==> src/rtl/rx_block_packer.sv <==
// Packs received I2C bytes into BLOCK_BYTES-wide blocks for the Triple-DES core.
// The block is double-buffered: an assembly register feeds an output register
// that uses a valid/ready handshake. When the macro RXPK_ZERO_PAD_EN is defined,
// a partial block at frame stop is zero-padded and then delivered.
module rx_block_packer #(
  parameter int unsigned BLOCK_BYTES = 8,
  parameter bit          MSB_FIRST   = 1'b1
) (
  input  logic                     clk,
  input  logic                     rst,
  input  logic [7:0]               rx_data,
  input  logic                     byte_strobe,
  input  logic                     frame_start,
  input  logic                     frame_stop,
  input  logic                     block_ready,
  input  logic                     err_clr,
  output logic [8*BLOCK_BYTES-1:0] block_out,
  output logic                     block_valid,
  output logic                     rx_full,
  output logic [3:0]               byte_count,
  output logic                     overflow,
  output logic                     partial_err
);

  localparam int unsigned W    = 8 * BLOCK_BYTES;
  localparam logic [3:0]  LAST = 4'(BLOCK_BYTES - 1);

  typedef enum logic [1:0] {EMPTY, FILL, FULL} state_t;

  state_t         state, state_n;
  logic [W-1:0]   asm_q, asm_n;
  logic [W-1:0]   out_n;
  logic [3:0]     cnt_n;
  logic           valid_n, ovf_n, perr_n;
  logic           drain, complete;

  // Bit position of the low bit of byte slot i within the block.
  function automatic int unsigned slot_lsb(input int unsigned i);
    return MSB_FIRST ? (W - 8 - 8 * i) : (8 * i);
  endfunction

  always_ff @(posedge clk) begin
    if (rst) begin
      state       <= EMPTY;
      asm_q       <= '0;
      block_out   <= '0;
      block_valid <= 1'b0;
      rx_full     <= 1'b0;
      byte_count  <= '0;
      overflow    <= 1'b0;
      partial_err <= 1'b0;
    end else begin
      state       <= state_n;
      asm_q       <= asm_n;
      block_out   <= out_n;
      block_valid <= valid_n;
      rx_full     <= (state_n == FULL);
      byte_count  <= cnt_n;
      overflow    <= ovf_n;
      partial_err <= perr_n;
    end
  end

  // Next-state logic. The order of evaluation is: frame_start, then the byte
  // write, then frame_stop, and finally block completion.
  always_comb begin
    state_n  = state;
    asm_n    = asm_q;
    out_n    = block_out;
    valid_n  = block_valid;
    cnt_n    = byte_count;
    ovf_n    = overflow & ~err_clr;
    perr_n   = partial_err & ~err_clr;
    complete = 1'b0;
    drain    = block_valid & block_ready;

    if (drain) valid_n = 1'b0;

    if (state == FULL) begin
      if (byte_strobe) ovf_n = 1'b1;
      if (drain) begin
        out_n   = asm_q;
        valid_n = 1'b1;
        asm_n   = '0;
        state_n = EMPTY;
      end
    end else begin
      if (frame_start) begin
        asm_n = '0;
        cnt_n = '0;
      end
      if (byte_strobe) begin
        for (int unsigned i = 0; i < BLOCK_BYTES; i++) begin
          if (cnt_n == 4'(i)) asm_n[slot_lsb(i) +: 8] = rx_data;
        end
        if (cnt_n == LAST) complete = 1'b1;
        else               cnt_n    = cnt_n + 4'd1;
      end
      if (frame_stop && !complete && (cnt_n != 4'd0)) begin
        perr_n = 1'b1;
`ifdef RXPK_ZERO_PAD_EN
        // The unfilled slots are already zero because the assembly register
        // is cleared at every block boundary.
        complete = 1'b1;
`else
        asm_n = '0;
        cnt_n = '0;
`endif
      end
      if (complete) begin
        cnt_n = '0;
        if (!block_valid || drain) begin
          out_n   = asm_n;
          valid_n = 1'b1;
          asm_n   = '0;
          state_n = EMPTY;
        end else begin
          state_n = FULL;
        end
      end else begin
        state_n = (cnt_n == 4'd0) ? EMPTY : FILL;
      end
    end
  end

endmodule

==> config.mk <==
export PLATFORM = asap7
export DESIGN_NAME = rx_block_packer
export DESIGN_NICKNAME = d
export VERILOG_FILES = /design/src/rtl/rx_block_packer.sv
export SDC_FILE = /design/constraint.sdc
export NUM_CORES = 1
export LEC_CHECK = 0
export BUFFER_PORTS_ARGS = -buffer_cell BUFx2_ASAP7_75t_R
export CELL_PAD_IN_SITES_DETAIL_PLACEMENT = 1
export CELL_PAD_IN_SITES_GLOBAL_PLACEMENT = 1
export CORE_MARGIN = 2
export CORE_UTILIZATION = 30
export CORNER = BC
export CTS_CLUSTER_DIAMETER = 20
export DETAILED_ROUTE_END_ITERATION = 8
export PLACE_DENSITY = 0.62
export SLEW_MARGIN = 30
export SYNTH_ARGS = -nofsm -noshare
export SYNTH_HDL_FRONTEND = slang
export SYNTH_SLANG_ARGS = --single-unit
==> constraint.sdc <==
# times in ps, capacitances in fF
create_clock -name clk -period 252 [get_ports clk]
set_clock_uncertainty 10 [all_clocks]
set_input_delay 25.2 -clock clk [delete_from_list [all_inputs] [get_ports clk]]
set_output_delay 25.2 -clock clk [all_outputs]
set_load 1 [all_outputs]
==> results by group, run 1 <==
Critical path
  • Slowest-stage cell, CP: DFFHQNx1
  • Crit path launch type: register
  • Crit-path max cell delay: approximately 50 ps
  • Crit path top cell by count: OA21x2
  • Critical path arrival: 286 ps
  • WP buf/inv: 1
  • Req. time, crit path: between 200 and 300 ps
  • Crit-path leading delay family: compound AO/OA/AOI/OAI gates
  • CP Class: reg2reg
  • Critical path peak fanout: 19
  • CP endpoint kind: register
  • CP Cell Sequence: AND4x1 > OA21x2 > OA31x2 > OA21x2 > BUFx6f > AO22x1 > AND2x2

Timing
  • Final worst slack: ~9.7 ps
  • Slew Limit Fails: 0
  • Slew HR: between 60% and 70%
  • RSZ-0062 raised after global routing: false
  • Period utilization: about 96%
  • Final hold viol count: 0
  • TNS Setup: 0 ps
  • Fmax: 4.127 GHz
  • Slew at the pin closest to its max-slew limit: 108.7 ps
  • Tmin final: roughly 240 ps
  • Final count of negative-setup-slack endpoints: 0

Final layout
  • Nets: ~980
  • Multi-input gate area: around 57 µm²
  • Diode count: 0
  • Core Util, Final: roughly a third
  • Commonest non-fill, non-tap cell in the layout: INVx1
  • Commonest non-fill, non-tap cells in the layout: INVx1, DFFHQNx1, BUFx2
  • Register area: roughly 40 µm²
  • Share of cells above drive strength 1: between 30% and 40%
  • Fillers: roughly 2.1k
  • Area Growth Syn to Fin: 13.18%

Logic synthesis
  • Post-synth ARST share: 0%
  • Top FF cell, synth: DFFHQNx1
  • Synth Net Count: approximately 910
  • Netlist Area Pre-Place: roughly 110 µm²
  • Cells after Synth: between 800 and 900
  • Synth unique cells: 35
  • Synthesized area per cell: around 0.12 µm²
  • FF+latch count, synth: 137
  • Synth warn: 1
  • Seq/Total Area, Yosys: a little over a third

Die
  • Core area: ~360 µm²
  • Ports: between 80 and 90
  • Die Span X: 23.18 µm
  • Die height: between 20 and 25 µm
  • Initial Utilization: just over 30%
  • Die ar.: 537.1 µm²
  • FP Rows: 70

Placement
  • HPWL after DPL: 1.990 mm
  • Final GP Congestion: between 0.5 and 0.6
  • Place WS: 11.97 ps
  • Number of port buffers: 86

Power
  • Pwr dens: around 15000 mW/mm²
  • Leakage: roughly 83 nW
  • Worst VDD drop: 5.509 mV

Drt
  • Residual DRC: 0
  • M2 Wirelength: 1.359 mm
  • Avg WL per Cell: approximately 2.8 µm
  • Final WL: around 3.1 mm
  • DR WL M4: 250 µm
  • Vias: 8727
  • Vias/cell: between 7 and 8
  • DR WL M3: roughly 1.5 mm
  • First DRT Iteration DRCs: approximately 250
  • First-pass detailed-route iteration total: 4
  • Number of nets with antenna violations after routing: 0

CTS
  • Reg clk slew, reported paths: ~13 ps
  • Clock Latency Late Sink: around 63 ps
  • H-tree levels: 4
  • Num CTS Buffers: 17
  • Clk buf depth: 2
  • Post-CTS Setup Repair Bufs: 0
  • Clock Tree Root: BUFx4
  • TritonCTS clock tree: built
  • CTS Sinks: between 100 and 150

Job
  • Total of max-cap violations: 0

GRT
  • GRT Resource Usage Total: a little under 7%
  • Pin count of the biggest net entering global routing: 65
  • Number of global-route vias before repair: 7936
  • GR Overflow Total: 0
  • First-pass GRT wire length: approximately 4.7 mm

Hold path
  • Hold Path Class: in2reg

Status
  • Status: finished, final reports clean
==> kinds of logic after synthesis <==
logic type,after synthesis,synth area share [%]
compound gates,293,32.75
buf+inv,240,12.50
flops,137,36.21
simple gates,221,18.53
==> routing by layer <==
layer | part of all wire, % | GRT usage [%] | up-vias
M7 | 0 | 0 | -
M6 | 0 | 0 | 0
M5 | 1.8 | 1.358 | 0
M4 | 8.0 | 2.283 | 71
M3 | 47 | 13.11 | 428
M2 | 43 | 17.03 | 4946
M1 | - | - | 3282
==> worst min-delay path: stages <==
cell	delay [ps]
BUFx2	10
BUFx2	14
OR4x1	16
OA33x2	16
INVx1	5
==> state kept, by name (all words and copies together), names as in the netlist <==
signal / cells
partial_err: 1
overflow: 1
asm_q: 64
rx_full: 1
byte_count: 4
block_out: 64
block_valid: 1
state: 1
==> Yosys cell counts, types with 22 or more instances <==
library cell	number	area, µm²
AO22x1	62	8.136
AO221x1	64	9.331
OAI21x1	32	3.732
NAND2x1	26	2.274
OR3x1	65	5.686
AND2x2	69	6.036
DFFHQNx1	137	39.95
BUFx2	67	4.884
OA211x2	67	7.815
AO21x1	28	2.449
NOR2x1	22	1.925
INVx1	148	6.474
==> layout make-up <==
type,count,share of cell area (%)
clock inverter,8,0.6657
sequential,137,32.00
multi-input combinational,514,45.31
tap,140,3.270
inverter,152,5.419
timing repair buffer,140,9.191
clock buffer,24,4.146
==> report_power, final <==
group          internal (mW)  switching [mW]  leakage (nW)
clock                  0.603           0.389          5.65
sequential             0.825         0.00213          22.6
combinational         0.0342          0.0733          54.9
==> final timing paths <==
kind / startpoint / endpoint / slack (ps) / cells past startpoint
worst min-delay path: frame_stop / byte_count[1]$_SDFFE_PP0N_ / 3 / 5
worst max-delay path: byte_count[0]$_SDFFE_PP0N_ / asm_q[41]$_SDFFE_PP0P_ / 10 / 7
worst min register to register: block_out[11]$_SDFFE_PP0P_ / block_out[11]$_SDFFE_PP0P_ / 42 / 2
worst max register to register: byte_count[0]$_SDFFE_PP0N_ / asm_q[41]$_SDFFE_PP0P_ / 10 / 7
==> stage by stage <==
step / total power, mW / hold WS [ps] / area [µm²] / std cells
3_5_place_dp: 0.9565 / 34.73 / 117.7 / 1068
3_3_place_gp: 0.9561 / 33.66 / 117.7 / 1068
2_1_floorplan: 0.9291 / 21.73 / 110.3 / 891
6_report: 1.927 / 2.832 / 124.8 / 1115
4_1_cts: 1.936 / 1.378 / 124.8 / 1115
5_1_grt: 1.969 / 1.575 / 124.8 / 1115
==> what timing repair did <==
action                                 4_1_cts  5_1_grt
gates resized for setup                      0        0
endpoints found under the hold margin        8        0
setup endpoints to repair                    0       19
hold buffers                                15        0
Note: power is estimated with default switching activity, not from simulation.
==> run 2, diff against run 1 <==
CORE_MARGIN = 1   (was 2)
==> run 2 against run 1 <==
Hold slack better by 1.1 ps. Via count up 0.92%. Critical path depth unchanged. Non-clock buffer count did not move. Highest routed layer unchanged.
==> results by group, run 2 (same netlist as run 1, synthesis figures left out) <==
Final layout
  • Nets: just under 1k
  • Non-filler cells, final: ~1.1k
  • Commonest non-fill, non-tap cell in the layout: INVx1
  • Area Growth Syn to Fin: 12.42%
  • Diode count: 0
  • Commonest non-fill, non-tap cells in the layout: INVx1, DFFHQNx1, BUFx2
  • Largest regs: asm_q x64, block_out x64, byte_count x4
  • Share of cells above drive strength 1: a little over a third

Job
  • Total of max-cap violations: 0

Die
  • Ports: 87
  • FP Rows: 70
  • Initial Utilization: between 30% and 40%
  • Die ar.: approximately 450 µm²
  • Die height: between 20 and 25 µm
  • Die Span X: around 21 µm
  • Core area: 361.3 µm²

Power
  • Reg power frac: between 40 and 50%
  • Leakage: ~82 nW
  • Switch Pwr: approximately 0.43 mW
  • Internal Dissipation: 1.365 mW
  • Comb power frac: about 5.9%
  • Pwr dens: around 15000 mW/mm²
  • Tot Pwr: around 1.8 mW
  • Switching share of power: roughly a quarter
  • Worst VDD drop: about 3.9 mV
  • Clk pwr share: 48.1%

CTS
  • CTS Sinks: about 140
  • # resized after CTS: 0
  • Reg clk slew, reported paths: around 13 ps
  • # hold bufs at CTS: 15
  • Clock Tree Root: BUFx4
  • Post-CTS Setup Repair Bufs: 0
  • TritonCTS clock tree: built
  • Clk buf depth: 2
  • H-tree levels: 4
  • Clock Latency Late Sink: about 64 ps
  • Num CTS Buffers: 17

Drt
  • Avg WL per Cell: approximately 2.7 µm
  • First-pass detailed-route iteration total: 4
  • Residual DRC: 0
  • Final WL: 3.035 mm
  • Vias/cell: approximately 8
  • First DRT Iteration DRCs: between 200 and 250
  • Vias: approximately 8.8k
  • Number of nets with antenna violations after routing: 0

Placement
  • Number of port buffers: 86
  • Final GP Congestion: ~0.54
  • Inst Count DP: roughly 1.1k
  • HPWL after DPL: about 1.9 mm

GRT
  • Number of global-route vias before repair: between 8k and 9k
  • First-pass GRT wire length: approximately 4.6 mm
  • GR Overflow Total: 0
  • Pin count of the biggest net entering global routing: 65
  • GRT Resource Usage Total: around 8.1%

Critical path
  • Critical path peak fanout: 8
  • Crit path launch type: register
  • CP endpoint kind: register
  • Req. time, crit path: 301 ps
  • Critical path arrival: roughly 280 ps
  • CP Class: reg2reg

Timing
  • Slew Limit Fails: 0
  • Final hold viol count: 0
  • Fmax: 4.288 GHz
  • Period utilization: 92.55%
  • Final hold slack: around 4.0 ps
  • Final count of negative-setup-slack endpoints: 0
  • Slew at the pin closest to its max-slew limit: 105.0 ps
  • TNS Setup: 0 ps
  • RSZ-0062 raised after global routing: false
  • Tmin final: 233.2 ps
  • Slew HR: 67.19%

Hold path
  • Hold Path Class: in2reg

Status
  • Status: finished, final reports clean
[run 2: layer usage]
metal | wire length (µm) | GRT usage, % | up-vias
M3 | 1410 | 15.36 | 477
M6 | 0 | 0 | 0
M2 | 1309 | 19.96 | 4980
M4 | 257 | 2.522 | 68
M1 | - | - | 3282
M7 | 0 | 0 | -
M5 | 57 | 1.792 | 0
[run 2: critical path, stage by stage (launching register included)]
cell and delay, ps:
DFFHQNx1 48, BUFx3 22, AND2x2 18, AND5x1 47, OR3x1 22, OAI21x1 9, AO221x1 24, OA211x2 26
[run 2: final cells by class]
class	count	area, µm²
clock buffers	24	4.491
clock inverters	8	0.6853
fillers	2093	237.3
inverters	152	6.765
multi-input cells	514	56.57
flip-flops and latches	137	39.95
well taps	140	4.082
repair buffers	140	11.47
[run 2: worst paths after layout]
check / startpoint / to / slack, ps / depth (start not counted)
worst max-delay path: byte_count[1]$_SDFFE_PP0N_ / block_out[25]$_SDFFE_PP0P_ / 19 / 7
worst max register to register: byte_count[1]$_SDFFE_PP0N_ / block_out[25]$_SDFFE_PP0P_ / 19 / 7
worst min register to register: block_out[21]$_SDFFE_PP0P_ / block_out[21]$_SDFFE_PP0P_ / 42 / 2
worst min-delay path: frame_stop / byte_count[1]$_SDFFE_PP0N_ / 4 / 5
[run 2: stage by stage]
stage / worst slack [ps] / util (%) / cell area, µm²
floorplan: 25.89 / - / 110.3
global placement: 20.07 / 32.59 / 117.7
detailed placement: 18.47 / 32.59 / 117.7
CTS: 20.76 / 34.33 / 124.0
global route: 13.30 / 34.33 / 124.0
finish: 18.76 / 34.33 / 124.0
[run 2: power by group through the flow]
stage	clock network, mW	registers, mW	logic [mW]
finish	0.866	0.827	0.106
global route	0.901	0.827	0.111
CTS	0.876	0.828	0.106
detailed placement	0	0.853	0.102
global placement	0	0.853	0.102
floorplan	0	0.853	0.0763
==> run 3, diff against run 2 <==
SETUP_SLACK_MARGIN = 5.0   (was unset)
clock period = 240 ps   (was 252 ps; I/O delays follow)
==> run 3 against run 2 <==
Sequential power up 5.1%. Wire length up 0.89%. Count of clock-buffer cells in the layout up 1. First-iteration DRC count up 53%. Non-clock buffer count up 2. Sequential share of layout area down 0.44 points. Register-to-register slack worse by 14 ps. Global-route usage up 0.061 points. Critical path depth up 2. Critical path type unchanged. Highest routed layer unchanged.
==> results by group, run 3 (same netlist as run 1, synthesis figures left out) <==
Drt
  • Vias: 8920
  • Vias/cell: between 7 and 8
  • Number of nets with antenna violations after routing: 0
  • Final WL: 3.062 mm
  • Residual DRC: 0
  • First DRT Iteration DRCs: about 370
  • First-pass detailed-route iteration total: 4
  • Avg WL per Cell: roughly 2.7 µm

Final layout
  • Non-filler cells, final: roughly 1.1k
  • Share of cells above drive strength 1: a little over a third
  • Diode count: 0
  • Largest regs: asm_q x64, block_out x64, byte_count x4
  • Commonest non-fill, non-tap cell in the layout: INVx1
  • Core Util, Final: a little over a third
  • Fillers: ~2.1k
  • Nets: slightly below 1k
  • Multi-input gate area: ~57 µm²
  • Area Growth Syn to Fin: 14.06%
  • Finished Cell Area: around 130 µm²
  • Register area: about 40 µm²
  • Commonest non-fill, non-tap cells in the layout: INVx1, DFFHQNx1, BUFx2

Placement
  • HPWL after DPL: about 1.9 mm
  • Final GP Congestion: about 0.56
  • Number of port buffers: between 80 and 90
  • Inst Count DP: 1067
  • Area of placed instances: 118.1 µm²
  • Place WS: 7.137 ps

CTS
  • Reg clk slew, reported paths: between 10 and 15 ps
  • Num CTS Buffers: 17
  • TritonCTS clock tree: built
  • CTS Sinks: about 140
  • Clock Tree Root: BUFx4
  • H-tree levels: 4
  • Clock Latency Late Sink: between 60 and 70 ps
  • Clk buf depth: 2

Critical path
  • Critical path peak fanout: 27
  • Slowest-stage cell, CP: DFFHQNx1
  • Crit-path max cell delay: 46 ps
  • Critical path arrival: roughly 280 ps
  • CP Cell Sequence: BUFx3 > INVx5 > AND4x1 > BUFx6f > NAND2x2 > OA21x2 > BUFx6f > AO22x1 > AND2x2
  • Req. time, crit path: ~290 ps
  • CP endpoint kind: register
  • Crit path launch type: register
  • Crit path top cell by count: BUFx6f
  • CP Class: reg2reg

Power
  • Tot Pwr: between 2 and 2.5 mW
  • Pwr dens: between 15000 and 20000 mW/mm²
  • Leakage: around 85 nW
  • Worst VDD drop: 5.822 mV

Timing
  • TNS Setup: 0 ps
  • Slew Limit Fails: 0
  • RSZ-0062 raised after global routing: true
  • Final worst slack: 4.953 ps
  • Final hold slack: approximately 5.5 ps
  • Tmin final: roughly 240 ps
  • Period utilization: 97.94%
  • Fmax: 4.254 GHz
  • Final hold viol count: 0
  • Final count of negative-setup-slack endpoints: 0
  • Slew at the pin closest to its max-slew limit: between 100 and 150 ps
  • Slew HR: approximately two thirds

GRT
  • First-pass GRT wire length: approximately 4.6 mm
  • GR Overflow Total: 0
  • Number of global-route vias before repair: 7974
  • Pin count of the biggest net entering global routing: 65
  • GRT Resource Usage Total: 8.181%

Status
  • Status: finished, final reports clean

Job
  • Total of max-cap violations: 0

Die
  • Die ar.: around 450 µm²
  • FP Rows: 70
  • Core area: ~360 µm²
  • Initial Utilization: 30.53%
  • Ports: 87
  • Die Span X: approximately 21 µm
  • Die height: between 20 and 25 µm

Hold path
  • Hold Path Class: in2reg
==> run 3: changes by cell type in the layout (fill, tap and decap cells not counted), sizes merged <==
| cell | before | now |
|---|---|---|
| BUF | 164 | 167 |
| INV | 160 | 158 |
==> run 3: critical path: cells and delay by family, from the launching register on <==
| family | cells | cell delay (ps) |
|---|---|---|
| compound gates | 2 | 46 |
| buf+inv | 4 | 69 |
| flops | 1 | 46 |
| simple gates | 3 | 48 |
==> run 3: timing repair <==
action                                  in CTS  in global routing
endpoints found under the setup margin       0                 93
hold buffers                                17                  0
setup buffers                                0                  1
endpoints found under the hold margin       13                  0
resized for setup                            0                  6
==> run 3: where the power goes <==
part	switching [mW]	total [mW]	internal [mW]
clock	0.381	1.07	0.686
combinational	0.0772	0.114	0.0372
sequential	0.00223	0.869	0.867
total	0.461	2.05	1.59
==> run 3: area by class of cell <==
type,instances,area share [%]
Multi-Input combinational cell,514,45.01
Sequential cell,137,31.77
Inverter,152,5.377
Clock buffer,25,4.531
Timing Repair Buffer,142,9.699
Tap cell,140,3.245
Clock inverter,6,0.3708
==> run 3: final timing paths <==
path         slack [ps]  depth (start not counted)                    endpoint                  startpoint
max                   5                          9      asm_q[23]$_SDFFE_PP0P_  byte_count[2]$_SDFFE_PP0N_
min                   5                          6      partial_err$_SDFF_PP0_                     err_clr
max reg2reg           5                          9      asm_q[23]$_SDFFE_PP0P_  byte_count[2]$_SDFFE_PP0N_
min reg2reg          42                          2  block_out[34]$_SDFFE_PP0P_  block_out[34]$_SDFFE_PP0P_
==> run 3: metal layers <==
layer / track usage (%) / routed length, µm
M7: 0 / 0
M6: 0 / 0
M5: 2.078 / 80
M4: 2.298 / 249
M3: 15.25 / 1403
M2: 20.38 / 1329
